**config.mk**
```make
export PLATFORM = ihp-sg13g2
export DESIGN_NAME = aes128_round_ctrl
export DESIGN_NICKNAME = d
export VERILOG_FILES = /design/src/rtl/aes128_pkg.sv /design/src/rtl/aes128_watchdog.sv /design/src/rtl/aes128_round_ctrl.sv
export SDC_FILE = /design/constraint.sdc
export NUM_CORES = 1
export LEC_CHECK = 0
export BUFFER_PORTS_ARGS = -buffer_cell sg13g2_buf_4
export CORE_MARGIN = 20
export CORE_UTILIZATION = 60
export CTS_BUF_LIST = sg13g2_buf_4
export CTS_CLUSTER_DIAMETER = 120
export DETAILED_ROUTE_END_ITERATION = 10
export GPL_TIMING_DRIVEN = 0
export PLACE_DENSITY = 0.92
export REMOVE_ABC_BUFFERS = 1
export SLEW_MARGIN = 20
export SYNTH_ARGS = -nofsm -noshare
export SYNTH_HDL_FRONTEND = slang
export SYNTH_SLANG_ARGS = --single-unit
```
**constraint.sdc**
```tcl
create_clock -name clk_i -period 1.49 [get_ports clk_i]
set_input_delay 0.298 -clock clk_i [delete_from_list [all_inputs] [get_ports clk_i]]
set_output_delay 0.298 -clock clk_i [all_outputs]
set_load 0.05 [all_outputs]
```
**src/rtl/aes128_pkg.sv**
```systemverilog
// Shared types and constants for the AES-128 round sequencer.
package aes128_pkg;

  typedef enum logic [3:0] {
    ST_IDLE,
    ST_ARK0,
    ST_SB,
    ST_SR,
    ST_MC,
    ST_WAIT_KS,
    ST_ARK,
    ST_DONE,
    ST_ERROR
  } aes_round_state_t;

  localparam logic [7:0] AES_RCON_INIT = 8'h01;
  localparam logic [7:0] AES_RCON_POLY = 8'h1B;

  function automatic logic [7:0] aes_xtime(input logic [7:0] b);
    return {b[6:0], 1'b0} ^ (b[7] ? AES_RCON_POLY : 8'h00);
  endfunction

endpackage

```
**src/rtl/aes128_watchdog.sv**
```systemverilog
// Saturating cycle counter; expire_o flags TIMEOUT_CYCLES elapsed since clear.
module aes128_watchdog #(
  parameter int TIMEOUT_CYCLES = 64
) (
  input  logic clk_i,
  input  logic rst_i,
  input  logic clear_i,
  input  logic en_i,
  output logic expire_o
);

  localparam int W = $clog2(TIMEOUT_CYCLES + 1);
  localparam logic [W-1:0] LIMIT = W'(TIMEOUT_CYCLES);

  logic [W-1:0] cnt_q, cnt_d, cnt_now;

  // The clearing cycle counts as cycle zero of the new wait.
  always_comb begin
    cnt_now  = clear_i ? '0 : cnt_q;
    expire_o = en_i && (cnt_now == LIMIT);
    cnt_d    = cnt_now;
    if (en_i && (cnt_now != LIMIT)) begin
      cnt_d = cnt_now + W'(1);
    end
  end

  always_ff @(posedge clk_i) begin
    if (rst_i) begin
      cnt_q <= '0;
    end else begin
      cnt_q <= cnt_d;
    end
  end

endmodule

```
**src/rtl/aes128_round_ctrl.sv**
```systemverilog
// AES-128 round sequencer: start/done handshakes, round count, Rcon, watchdog.
module aes128_round_ctrl
  import aes128_pkg::*;
#(
  parameter int NUM_ROUNDS     = 10,
  parameter int TIMEOUT_CYCLES = 64
) (
  input  logic       clk_i,
  input  logic       rst_i,
  input  logic       start_i,
  output logic       busy_o,
  output logic       done_o,
  output logic       err_o,
  output logic [3:0] round_o,
  output logic [7:0] rcon_o,
  output logic       sb_start_o,
  output logic       sr_start_o,
  output logic       mc_start_o,
  output logic       ark_start_o,
  output logic       ks_start_o,
  input  logic       sb_done_i,
  input  logic       sr_done_i,
  input  logic       mc_done_i,
  input  logic       ark_done_i,
  input  logic       ks_done_i
);

  localparam logic [3:0] LAST = 4'(NUM_ROUNDS);

  aes_round_state_t state_q, state_d;
  logic       first_q;
  logic [3:0] round_q, round_d;
  logic [7:0] rcon_q, rcon_d;
  logic       ks_ok_q, ks_ok_d;

  logic in_ark0, in_sb, in_sr, in_mc, in_wks, in_ark;
  logic step_wait, ks_win, ks_seen;
  logic step_exp, ks_exp;

  assign in_ark0 = (state_q == ST_ARK0);
  assign in_sb   = (state_q == ST_SB);
  assign in_sr   = (state_q == ST_SR);
  assign in_mc   = (state_q == ST_MC);
  assign in_wks  = (state_q == ST_WAIT_KS);
  assign in_ark  = (state_q == ST_ARK);

  assign step_wait = in_ark0 | in_sb | in_sr | in_mc | in_ark;
  assign ks_win    = in_sb | in_sr | in_mc | in_wks;
  assign ks_seen   = ks_ok_q | ks_done_i;

  assign sb_start_o  = in_sb & first_q;
  assign ks_start_o  = in_sb & first_q;
  assign sr_start_o  = in_sr & first_q;
  assign mc_start_o  = in_mc & first_q;
  assign ark_start_o = (in_ark0 | in_ark) & first_q;

  assign busy_o  = step_wait | in_wks | (state_q == ST_DONE);
  assign done_o  = (state_q == ST_DONE);
  assign err_o   = (state_q == ST_ERROR);
  assign round_o = round_q;
  assign rcon_o  = rcon_q;

  aes128_watchdog #(
    .TIMEOUT_CYCLES(TIMEOUT_CYCLES)
  ) u_step_wd (
    .clk_i   (clk_i),
    .rst_i   (rst_i),
    .clear_i (step_wait & first_q),
    .en_i    (step_wait),
    .expire_o(step_exp)
  );

  // Key expansion is timed from its own start, across the whole round.
  aes128_watchdog #(
    .TIMEOUT_CYCLES(TIMEOUT_CYCLES)
  ) u_ks_wd (
    .clk_i   (clk_i),
    .rst_i   (rst_i),
    .clear_i (ks_start_o),
    .en_i    (ks_win & ~ks_ok_q),
    .expire_o(ks_exp)
  );

  always_comb begin
    state_d = state_q;
    round_d = round_q;
    rcon_d  = rcon_q;
    ks_ok_d = ks_ok_q | (ks_win & ks_done_i);
    unique case (state_q)
      ST_IDLE, ST_ERROR: begin
        if (start_i) begin
          state_d = ST_ARK0;
          round_d = '0;
          rcon_d  = AES_RCON_INIT;
          ks_ok_d = 1'b0;
        end
      end
      ST_ARK0: begin
        if (ark_done_i) begin
          round_d = 4'd1;
          state_d = ST_SB;
        end else if (step_exp) begin
          state_d = ST_ERROR;
        end
      end
      ST_SB: begin
        if (sb_done_i) state_d = ST_SR;
        else if (step_exp) state_d = ST_ERROR;
      end
      ST_SR: begin
        if (sr_done_i) begin
          if (round_q < LAST) state_d = ST_MC;
          else if (ks_seen) state_d = ST_ARK;
          else state_d = ST_WAIT_KS;
        end else if (step_exp) begin
          state_d = ST_ERROR;
        end
      end
      ST_MC: begin
        if (mc_done_i) state_d = ks_seen ? ST_ARK : ST_WAIT_KS;
        else if (step_exp) state_d = ST_ERROR;
      end
      ST_WAIT_KS: begin
        if (ks_seen) state_d = ST_ARK;
        else if (ks_exp) state_d = ST_ERROR;
      end
      ST_ARK: begin
        ks_ok_d = 1'b0;
        if (ark_done_i) begin
          if (round_q == LAST) begin
            state_d = ST_DONE;
          end else begin
            round_d = round_q + 4'd1;
            rcon_d  = aes_xtime(rcon_q);
            state_d = ST_SB;
          end
        end else if (step_exp) begin
          state_d = ST_ERROR;
        end
      end
      ST_DONE: state_d = ST_IDLE;
      default: state_d = ST_IDLE;
    endcase
  end

  always_ff @(posedge clk_i) begin
    if (rst_i) begin
      state_q <= ST_IDLE;
      first_q <= 1'b0;
      round_q <= '0;
      rcon_q  <= AES_RCON_INIT;
      ks_ok_q <= 1'b0;
    end else begin
      state_q <= state_d;
      first_q <= (state_d != state_q);
      round_q <= round_d;
      rcon_q  <= rcon_d;
      ks_ok_q <= ks_ok_d;
    end
  end

endmodule

```
# Word-level counts from Yosys, hierarchy flattened
# Index checks and enable logic that the tools add are counted.
[word_totals]
mem_bits_rw = 0
n_memories = 0
out_inout_bits = 20
regBits = 32
mem_bits_ro = 0
elab_cells = 89
input_bits = 8
latch_bits = 0
[op_classes]
addsub = 3
muxes = 29
bitwise = 21
div = 0
multipliers = 0
order_cmp = 1
n_shift = 0
n_reduce_logical = 10
n_eq_ne = 18
[ops]
columns = ["cell", "n"]
rows = [
  ["$mux 4", 13],
  ["$mux 7", 4],
  ["$pmux 4 s7", 1],
  ["$mux 8", 3],
  ["$eq 4x3->1 const B", 4],
  ["$pmux 8 s2", 1],
  ["$add 7x1->7 const B", 2],
  ["$eq 7x7->1 const B", 2],
  ["$ne 7x7->1 const B", 2],
  ["$or 1x1->1", 12],
  ["$pmux 4 s3", 1],
  ["$eq 4x2->1 const B", 2],
  ["$eq 4x4->1 const B", 2],
  ["$ne 2x2->1 const B", 4],
  ["$xor 8x5->8", 1],
  ["$and 1x1->1", 7],
  ["$mux 5", 1],
  ["$reduce_and 5->1", 1],
  ["$add 4x1->4 const B", 1],
  ["$eq 4x1->1 const B", 1],
  ["$logic_and 1x1->1", 4],
  ["$logic_not 4->1", 1],
  ["$lt 4x4->1 const B", 1],
  ["$mux 2", 2],
  ["9 further kinds", 9],
]

# Depth between registers and ports, before layout
# Gate-level depths: netlist of the first run.
[depth]
depth_word = 13
mapped_depth = 9

# By module
# A second synthesis of the first run with hierarchy kept.
[hier_totals]
hier_cells = 264
hier_area_um2 = 3790.2
[modules_own_cells]
columns = ["mod", "area_per_inst_um2", "cells_each", "n_inst"]
rows = [
  ["aes128_round_ctrl", 2371.3, 176, 1],
  ["aes128_watchdog", 709.4, 44, 2],
]

# Least setup slack after synthesis of the first run
# OpenSTA, ideal clock, no wires.
[synth_timing]
kind = "register to output"
startpoint = "reg state_q[0]"
endpoint = "out sb_start_o"
path_buffers = 2
path_stages_with_launch = 7
arrival_ps = 1098
path_slack_ps = 94
path_cell_list = "dfrbpq_1 buf_2 nor2_1 and2_1 nand2_1 inv_1 buf_1"
[synth_between]
elab_chain_cells = 2
[synth_lines]
columns = ["element", "line", "text"]
rows = [
  ["start, declared", "aes128_round_ctrl.sv:30", "aes_round_state_t state_q, state_d;"],
  ["start signal, assigned", "aes128_round_ctrl.sv:154", "state_q <= state_d;"],
  ["$eq 4x2->1", "aes128_round_ctrl.sv:41", "assign in_sb = (state_q == ST_SB);"],
  ["$and 1x1->1", "--", ""],
  ["end, declared", "aes128_round_ctrl.sv:16", "output logic sb_start_o,"],
]
# No other way between the ends.

# Final worst setup path of the first run
[layout_timing]
startpoint = "reg state_q[0]"
endpoint = "reg first_q"
[layout_between]
elab_chain_cells = 13
word_cells_on_any_way = 36
classes_between = "10 x eq/ne; 12 x mux; 10 x bitwise; 4 x reduce/logical"
[layout_lines]
columns = ["element", "line", "text"]
rows = [
  ["$eq 4x1->1 or $eq 4x2->1 (tied branches)", "aes128_round_ctrl.sv:40, aes128_round_ctrl.sv:89, aes128_round_ctrl.sv:41", ""],
  ["$or 1x1->1 (4 in series)", "aes128_round_ctrl.sv:47", "assign step_wait = in_ark0 | in_sb | in_sr | in_mc | in_ark;"],
  ["$and 1x1->1", "aes128_round_ctrl.sv:68", ".clear_i (step_wait & first_q),"],
  ["$mux 7", "aes128_watchdog.sv:19", "cnt_now = clear_i ? '0 : cnt_q;"],
  ["$eq 7x7->1", "aes128_watchdog.sv:20", "expire_o = en_i && (cnt_now == LIMIT);"],
  ["$logic_and 1x1->1", "aes128_watchdog.sv:20", ""],
  ["$mux 4", "--", ""],
  ["$mux 4 (on tied branches)", "--", ""],
  ["$pmux 4 s7", "aes128_round_ctrl.sv:89", "unique case (state_q)"],
  ["$ne 4x4->1 (*)", "aes128_round_ctrl.sv:155", "first_q <= (state_d != state_q);"],
  ["end signal, assigned", "aes128_round_ctrl.sv:155", ""],
  ["end, declared", "aes128_round_ctrl.sv:31", "logic first_q;"],
]
# Every way passes the cells marked *; elsewhere a longest branch is shown, timed or not.
# A chain may end at the register's enable or synchronous reset.

==> results of run 1 <==
==> area by class of cell <==
cell class / instances / area, sq um / share of cell area, %
clock buffers: 9 / 131 / 2.75
multi-input cells: 189 / 1950 / 41.0
repair buffers: 66 / 762 / 16.1
tie cells: 32 / 232 / 4.89
flip-flops and latches: 32 / 1570 / 33.1
inverters: 18 / 105 / 2.22
==> per-layer routing <==
metal   up-vias  track usage, %  wire (microns)
Metal3      130            10.3            3150
Metal5        -               0               2
Metal2      940            19.6            3990
Metal1     1061               -               -
Metal4        2           0.103             728
==> registers in the layout, summed over array words and instances, names as in the netlist <==
name	cells
state_q	4
first_q	1
rcon_o	8
u_ks_wd.cnt_q	7
ks_ok_q	1
u_step_wd.cnt_q	7
round_o	4
==> repair_timing <==
action / 4_1_cts / 5_1_grt
setup buffers: 6 / 20
setup endpoints to repair: 19 / 17
resized for setup: 17 / 15
pin swaps: 3 / 8
==> power by group <==
| part | total, mW | switching [mW] | internal, mW |
|---|---|---|---|
| clock | 0.411 | 0.191 | 0.220 |
| sequential | 1.19 | 0.0121 | 1.17 |
| combinational | 0.166 | 0.104 | 0.0616 |
| total | 1.76 | 0.307 | 1.46 |
==> cell usage in the layout, fill, tap and decap left out, types with 2 or more instances in the layout <==
cell type and instances:
xor2_1 8, buf_4 36, buf_2 3, nor3_1 7, nand3_1 5, a21oi_1 14
and2_2 2, dfrbpq_2 2, and2_1 10, buf_8 5, a21o_1 4, nand3b_1 3
buf_1 31, dfrbpq_1 30, nor2_1 34, xnor2_1 4, inv_1 16, or2_1 2
nand4_1 2, nand2_1 18, nor2b_1 9, nor2b_2 2, or4_1 3, a221oi_1 8
a22oi_1 16, a21oi_2 2, tiehi 32, nor4_2 5, o21ai_1 15, nand2b_1 5
mux2_1 3, nand2_2 3
==> how the worst max path moves through the flow <==
stage	start	to	cells past startpoint
global route	state_q[0]	first_q	9
finish	state_q[0]	first_q	9
detailed placement	state_q[1]	rcon_o[3]	9
CTS	state_q[1]	sb_start_o	7
floorplan	state_q[1]	u_ks_wd.cnt_q[0]	7
global placement	state_q[1]	rcon_o[0]	6
==> metrics by stage <==
step                      cells  setup TNS [ns]  utilization, %  hold slack [ns]  worst slack (ns)
after CTS                   326               0            76.3            0.292          0.000745
after detailed placement    312           -2.87            72.3            0.315            -0.326
final                       346         -0.0212            80.2            0.306           -0.0212
after floorplan             271               0               -            0.303            0.0823
after global routing        346          -0.168            80.2            0.299            -0.104
after global placement      298           -1.32            70.6            0.311            -0.189
==> kinds of logic (layout without fill, tap and decap cells) <==
| family | count (synthesis) | after routing | share of synthesized area, % |
|---|---|---|---|
| xor+xnor | 12 | 12 | 4.70 |
| other cells | 1 | 32 | 0.196 |
| flops | 32 | 32 | 42.3 |
| compound gates | 59 | 59 | 16.9 |
| mux | 3 | 3 | 1.47 |
| simple gates | 115 | 115 | 27.7 |
| buf+inv | 30 | 93 | 6.62 |
==> critical path, cell delays in order, from the launching register on <==
cell and delay (ns):
dfrbpq_1 0.19, buf_1 0.13, and2_1 0.15, nor4_2 0.23, nand2_2 0.15, buf_1 0.12
o21ai_1 0.11, and2_1 0.12, a221oi_1 0.10, a21oi_1 0.08
==> reports/qor.yml, run 1 <==
placed_design:
  dpl_cell_area_sq_um: 4280
  place_congestion: 0.510
  dp_hpwl_microns: 5320
  io_buffers: 27
critical_path:
  start_kind: "flop"
  required_ns: 1.58
  worstSetupPathType: "reg2reg"
  cp.arrival_ns: 1.60
  endpoint_kind: "flop"
  reg2reg_depth: 9
  r2r_setup_slack_ns: -0.02
  r2r-end: "first_q"
  reg2reg_from: "state_q[0]"
  worstPathMaxFanout: 6
global_route:
  grt_max_degree: 9
  grt-ovfl-total: 0
  grt_pass1_wl_microns: 11500
  track_usage_pct: 7.17
  antenna_found_initial: 0
  grt_pass1_vias: 1908
floorplanning:
  placeableCoreArea_sq_um: 5910
  fp.dieW_microns: 119
  rows: 20
  die_h_microns: 119
  start_util_pct: 62.6
  dieArea_sq_um: 14100
  pin_count: 28
  tapCellCount: 0
sta:
  finalMaxSlewViolations: 0
  fin_ws_ns: -0.0212
  drv_fanout: 0
  finalSetupViolCount: 1
  finalHoldViolCount: 0
  period_share_pct: 101
  min_period_ns: 1.51
  maxSlewHeadroom_pct: 91.4
  tightest_slew_ns: 0.216
  skew_ns: 0.00481
  fmax_mhz: 662
synthesis:
  synth_flop_cell: "dfrbpq_1"
  synth.distinct_cells: 35
  yosys.area.top_type_share_pct: 42.3
  ys_top_cells_by_count: "34 x nor2_1, 32 x dfrbpq_1, 20 x nand2_1"
  ys_seq_area_share_pct: 42.3
  syn_area_per_cell_sq_um: 14.7
  yosysWarnings: 1
  syn_inst: 252
  synth_top_area_cell: "dfrbpq_1"
  yosys.cell_count.top_type: "nor2_1"
  synth_area_sq_um: 3700
  yosys-top-cells-area: "dfrbpq_1 42%, nor2_1 6.7%, a22oi_1 4.7%, nand2_1 3.9%, a21oi_1 3.7%"
  synth_seq_cells: 32
routing:
  dr.pass1.iters: 4
  wl_microns: 7870
  vias: 2133
  drc_errors: 0
  ant_nets: 0
  drt_iter0_drc: 161
  avgViaCountPerCell: 6.16
  wl_per_cell_microns: 22.8
cts:
  ctsHtreeMaxLevel: 3
  cts-root-buf: "buf_4"
  tritoncts: "done"
  cts_sinks: 32
  clk_pin_slew_ns: 0.04
  cts_buffer_depth: 2
  clk_latency_ns: 0.21
  hold_buffers: 0
  cts_buffers: 9
min_path:
  worstHoldPathCells: 3
  hold_start: "ks_done_i"
  hp-class: "in2reg"
  hold_path_end: "ks_ok_q"
layout:
  drive_gt1_share_pct: 18.8
  antenna_cells: 0
  finalInstanceArea_sq_um: 4750
  area_delta_synth_final_pct: 28.2
  fin_nets: 356
  fillerInstances: 229
outcome:
  outcome: "complete, but fails checks"
  violations: "negative setup slack"
flow_run:
  max_cap_viol_count: 0
pwr:
  power.density_nw_per_um2: 371
  power_mw: 1.76
  ir_worst_vdd_mv: 4.33
  total_leakage_power_nw: 108
No activity file was read; power rests on OpenSTA's default activity.
==> run 2: changes to the inputs <==
--- a/config.mk
+++ b/config.mk
@@ -5,14 +5,15 @@
 export SDC_FILE = /design/constraint.sdc
 export NUM_CORES = 1
 export LEC_CHECK = 0
+export ABC_AREA = 1
 export BUFFER_PORTS_ARGS = -buffer_cell sg13g2_buf_4
 export CORE_MARGIN = 20
-export CORE_UTILIZATION = 60
+export CORE_UTILIZATION = 59
 export CTS_BUF_LIST = sg13g2_buf_4
 export CTS_CLUSTER_DIAMETER = 120
 export DETAILED_ROUTE_END_ITERATION = 10
 export GPL_TIMING_DRIVEN = 0
-export PLACE_DENSITY = 0.92
+export PLACE_DENSITY = 0.83
 export REMOVE_ABC_BUFFERS = 1
 export SLEW_MARGIN = 20
 export SYNTH_ARGS = -nofsm -noshare
==> run 2 against run 1 <==
The run still ends with negative setup slack unresolved. Die area decreased by 0.36%. Critical path depth increased by 5. Hold slack about the same. Synthesized cell count increased by 13%. Sequential share of layout area increased by 0.76 points. Core utilization decreased by 1.1 points. Power increased by 0.51%. Routed wire length decreased by 9.8%. Flip-flop and latch count unchanged. Via count decreased by 3.4%. Critical path type unchanged. Largest cell class unchanged. Largest power group unchanged.
==> reports/qor.yml, run 2 <==
routing:
  wl_microns: 7100
  drc_errors: 0
  vias: 2061
  dr_wl_metal4_microns: 342
  wl_per_cell_microns: 18.5
  drt_iter0_drc: 85
  routed-wl-metal3_microns: 2800
  ant_nets: 0
  dr.pass1.iters: 4
  drt-metal2-wl_microns: 3930
  avgViaCountPerCell: 5.38
sta:
  period_share_pct: 102
  maxSlewHeadroom_pct: 89.4
  setup_tns_ns: -0.0543
  skew_ns: 0.00431
  min_period_ns: 1.53
  fmax_mhz: 655
  finalSetupViolCount: 2
  finalHoldViolCount: 0
  fin_ws_ns: -0.0363
  tightest_slew_ns: 0.266
  rsz0062_at_grt: "true"
  finalMaxSlewViolations: 0
  drv_fanout: 0
critical_path:
  required_ns: 1.60
  cp-startpoint: "state_q[1]"
  endpoint_kind: "flop"
  slowest_delay_ns: 0.23
  critPathCapture: "u_ks_wd.cnt_q[6]"
  crit_chain: "inv_4 > nor2_2 > nand3_1 > buf_4 > nand2_2 > nor2_2 > nand2_2 > nand2_2 > nor2b_2 > nand2_2 > nor3_2 > nand4_1 > nand2_1 > nor2_1"
  r2r_setup_slack_ns: -0.04
  worstPathMaxFanout: 6
  worstSetupPathType: "reg2reg"
  reg2reg_from: "state_q[1]"
  r2r-end: "u_ks_wd.cnt_q[6]"
  cp.arrival_ns: 1.63
  critPathMostFrequentCell: "nand2_2"
  reg2reg_depth: 14
  start_kind: "flop"
  cp_slowest_cell: "dfrbpq_2"
cts:
  ctsHtreeMaxLevel: 3
  cts-root-buf: "buf_4"
  hold_buffers: 0
  tritoncts: "done"
  clk_pin_slew_ns: 0.04
  cts_buffers: 9
  clk_latency_ns: 0.22
  cts_buffer_depth: 2
  cts_sinks: 32
synthesis:
  synth_seq_cells: 32
  yosysWarnings: 1
  synth.distinct_cells: 26
  yosys-top-cells-area: "dfrbpq_1 43%, nor2_1 11%, nand2_1 7.6%, inv_1 6.5%, nor3_1 5.5%"
  syn_area_per_cell_sq_um: 12.8
  yosys.area.top_type_share_pct: 43.3
  syn_inst: 284
  synth_flop_cell: "dfrbpq_1"
  synth_area_sq_um: 3620
  synth_top_area_cell: "dfrbpq_1"
  ys_seq_area_share_pct: 43.3
  yosys.cell_count.top_type: "nor2_1"
  ys_top_cells_by_count: "53 x nor2_1, 43 x inv_1, 38 x nand2_1"
placed_design:
  dpl_cell_area_sq_um: 4240
  place_congestion: 0.476
  io_buffers: 27
  dp_hpwl_microns: 5100
flow_run:
  max_cap_viol_count: 0
pwr:
  power.density_nw_per_um2: 381
  total_leakage_power_nw: 105
  ir_worst_vdd_mv: 5.08
global_route:
  grt_util_metal3_pct: 10.0
  antenna_found_initial: 0
  top_usage_layer: "Metal2"
  metal4_usage_pct: 0.103
  grt_max_degree: 9
  grt_pass1_wl_microns: 10500
  use_metal2_pct: 18.2
  track_usage_pct: 6.79
  grt_pass1_vias: 1849
  grt-ovfl-total: 0
floorplanning:
  rows: 20
  tapCellCount: 0
  dieArea_sq_um: 14000
  start_util_pct: 61.6
  die_h_microns: 118
  fp.dieW_microns: 118
  placeableCoreArea_sq_um: 5880
  pin_count: 28
layout:
  fillerInstances: 257
  layout_commonest_cell: "nor2_1"
  finalInstanceArea_sq_um: 4650
  antenna_cells: 0
  fin_nets: 393
  largest_reg_flops: 8
  area_delta_synth_final_pct: 28.4
  mostFrequentLayoutCells: "49 x nor2_1, 42 x inv_1, 37 x buf_4, 36 x buf_1, 35 x nand2_1"
  drive_gt1_share_pct: 17.8
min_path:
  worstHoldPathCells: 2
  hp-class: "reg2reg"
outcome:
  violations: "negative setup slack"
  outcome: "complete, but fails checks"
run 2: area by class of cell:
cell class                 count  area [sq um]  area share (%)
clock buffer                   9           131            2.81
inverter                      46           272            5.85
multi-input combinational    199          1750            37.6
sequential                    32          1570            33.9
tie                           32           232            4.99
timing repair buffer          65           691            14.9
run 2: per-layer routing:
metal   vias up  share of wire [%]
Metal2      887                 55
Metal4        4                4.8
Metal5        -               0.45
Metal1     1106                  -
Metal3       64                 39
run 2: kinds of logic after synthesis:
kind of cell	synth area share, %
AO/OA/AOI/OAI	10.8
other	0.200
flip-flops	43.3
buffers and inverters	9.07
XOR/XNOR	0.401
AND/OR/NAND/NOR	36.2
run 2: where the power goes:
| part | internal, mW | switching, mW |
|---|---|---|
| clock network | 0.220 | 0.197 |
| logic | 0.0554 | 0.102 |
| registers | 1.18 | 0.0127 |
run 2: critical path: cells and delay by family, from the launching register on:
| kind | cells | cell delay (ns) |
|---|---|---|
| buffers and inverters | 2 | 0.16 |
| flip-flops | 1 | 0.23 |
| AND/OR/NAND/NOR | 12 | 1.02 |
run 2: timing repair:
action	in CTS	in global routing
pin swaps	1	12
setup endpoints to repair	12	13
setup buffers	4	26
resized for setup	6	8
run 2: how the worst min path moves through the flow:
stage,endpoint,startpoint
global placement,rcon_o[4],rcon_o[4]
CTS,rcon_o[4],rcon_o[4]
detailed placement,rcon_o[4],rcon_o[4]
floorplan,u_step_wd.cnt_q[1],u_step_wd.cnt_q[1]
global route,rcon_o[4],rcon_o[4]
finish,rcon_o[4],rcon_o[4]
run 2: through the flow:
| step | total power, mW | hold WS [ns] | std cells | setup slack, ns | utilization [%] |
|---|---|---|---|---|---|
| final | 1.77 | 0.306 | 383 | -0.0363 | 79.1 |
| after global routing | 1.84 | 0.327 | 383 | -0.138 | 79.1 |
| after CTS | 1.78 | 0.311 | 357 | -0.0216 | 75.2 |
| after detailed placement | 1.35 | 0.300 | 344 | -0.170 | 72.1 |
| after global placement | 1.35 | 0.295 | 336 | -0.204 | 71.1 |
| after floorplan | 1.30 | 0.296 | 309 | -0.149 | - |
==> run 3: changes to the inputs <==
==> constraint.sdc (replaced) <==
create_clock -name clk_i -period 1.74 [get_ports clk_i]
set_input_delay 0.348 -clock clk_i [delete_from_list [all_inputs] [get_ports clk_i]]
set_output_delay 0.348 -clock clk_i [all_outputs]
set_load 0.05 [all_outputs]
==> run 3 against run 2 <==
The flow now finishes without violations. Critical path depth unchanged. Largest power group unchanged. Clock-buffer cell count unchanged. Combinational power decreased by 20%. Highest routed layer is now Metal4.
==> reports/qor.yml, run 3 (synthesis gave the netlist of run 2 again) <==
floorplanning:
  pin_count: 28
  fp.dieW_microns: 118
  tapCellCount: 0
  placeableCoreArea_sq_um: 5880
  die_h_microns: 118
  dieArea_sq_um: 14000
  rows: 20
  start_util_pct: 61.6
critical_path:
  start_kind: "flop"
  reg2reg_from: "state_q[0]"
  worstPathMaxFanout: 8
  endpoint_kind: "flop"
  cp-startpoint: "state_q[0]"
  cp.arrival_ns: 1.71
  worstSetupPathType: "reg2reg"
  required_ns: 1.84
routing:
  wl_per_cell_microns: 18.1
  ant_nets: 0
  dr.pass1.iters: 4
  wl_microns: 6480
  drc_errors: 0
  drt_iter0_drc: 66
  avgViaCountPerCell: 5.37
  vias: 1917
global_route:
  track_usage_pct: 6.65
  grt_pass1_vias: 1819
  antenna_found_initial: 0
  grt_pass1_wl_microns: 10300
  grt-ovfl-total: 0
  grt_max_degree: 9
sta:
  period_share_pct: 92.4
  finalHoldViolCount: 0
  finalMaxSlewViolations: 0
  min_period_ns: 1.61
  tightest_slew_ns: 0.281
  skew_ns: 0.00474
  maxSlewHeadroom_pct: 88.8
  drv_fanout: 0
  finalSetupViolCount: 0
  timing.hold.ws_ns: 0.306
  fmax_mhz: 622
min_path:
  hp-class: "reg2reg"
  hold_start: "rcon_o[4]"
pwr:
  total_leakage_power_nw: 114
  power_mw: 1.51
  power.density_nw_per_um2: 342
  ir_worst_vdd_mv: 3.88
layout:
  largest_reg_flops: 8
  drive_gt1_share_pct: 15.7
  multi_input_area_sq_um: 1720
  fillerInstances: 283
  layout_commonest_cell: "nor2_1"
  antenna_cells: 0
  fin_nets: 367
  mostFrequentLayoutCells: "53 x nor2_1, 43 x inv_1, 37 x nand2_1, 37 x buf_4, 32 x tiehi"
  area_delta_synth_final_pct: 21.8
  seq_area_sq_um: 1570
cts:
  cts-root-buf: "buf_4"
  cts_buffers: 9
  clk_pin_slew_ns: 0.04
  tritoncts: "done"
  ctsHtreeMaxLevel: 3
  clk_latency_ns: 0.22
  cts_sinks: 32
  cts_buffer_depth: 2
outcome:
  outcome: "complete, no violations"
flow_run:
  max_cap_viol_count: 0
placed_design:
  io_buffers: 27
  dp_hpwl_microns: 5100
  place_congestion: 0.476
run 3: cell types whose count changed in the layout (fill, tap and decap cells not counted), moves of 2 or more:
cell and change:
nand2_1 +2, dfrbpq_1 +3, nand2_2 -2, nor2_2 -4, dfrbpq_2 -3, buf_1 -25, nor2_1 +4
run 3: metal layers:
metal   vias to the layer above  track usage [%]  wire (microns)
Metal1                     1056                -               -
Metal4                        0            0.103             243
Metal2                      818             17.6            3550
Metal5                        -                0               0
Metal3                       43             9.88            2680
run 3: path summary, 6_finish.rpt:
check / endpoint / slack (ns) / cells past startpoint
hold / removal: rcon_o[4] / 0.31 / 2
hold reg to reg: rcon_o[4] / 0.31 / 2
setup reg to reg: first_q / 0.13 / 14
setup / recovery: first_q / 0.13 / 14
run 3: repair_timing:
action | in CTS | in global routing
setup buffers | 0 | 4
endpoints found under the hold margin | 0 | 0
setup endpoints to repair | 0 | 6
hold buffers | 0 | 0
resized for setup | 0 | 2
run 3: layout make-up:
cell class | instances | area share, %
Tie cell | 32 | 5.27
Timing Repair Buffer | 39 | 11.0
Multi-Input combinational cell | 199 | 39.0
Sequential cell | 32 | 35.6
Clock buffer | 9 | 2.96
Inverter | 46 | 6.13
run 3: where the power goes:
| part | total [mW] | switching [mW] | internal, mW |
|---|---|---|---|
| combinational | 0.125 | 0.0816 | 0.0432 |
| clock | 0.360 | 0.171 | 0.189 |
| sequential | 1.03 | 0.0123 | 1.01 |
| total | 1.51 | 0.265 | 1.25 |
run 3: through the flow:
step                      instances  setup TNS [ns]  util [%]  setup slack [ns]  instance area, sq um
after floorplan                 309               0         -             0.101                  3790
after global placement          336               0      71.1            0.0455                  4180
after detailed placement        344               0      72.1            0.0803                  4240
after CTS                       353               0      74.3            0.0672                  4370
after global routing            357        -0.00298      75.0          -0.00298                  4410
final                           357               0      75.0             0.132                  4410
run 3: worst max-delay path: stages, from the launching register on:
cell,delay [ns]
dfrbpq_1,0.33
nor2_2,0.12
nand3_1,0.07
buf_4,0.11
nand2_2,0.06
nor2_1,0.12
nand3_1,0.16
nand2_1,0.07
nand2_1,0.09
nand2_1,0.05
nand2_1,0.05
nor2_1,0.08
nand2_1,0.06
nor2_1,0.07
nor2_1,0.04
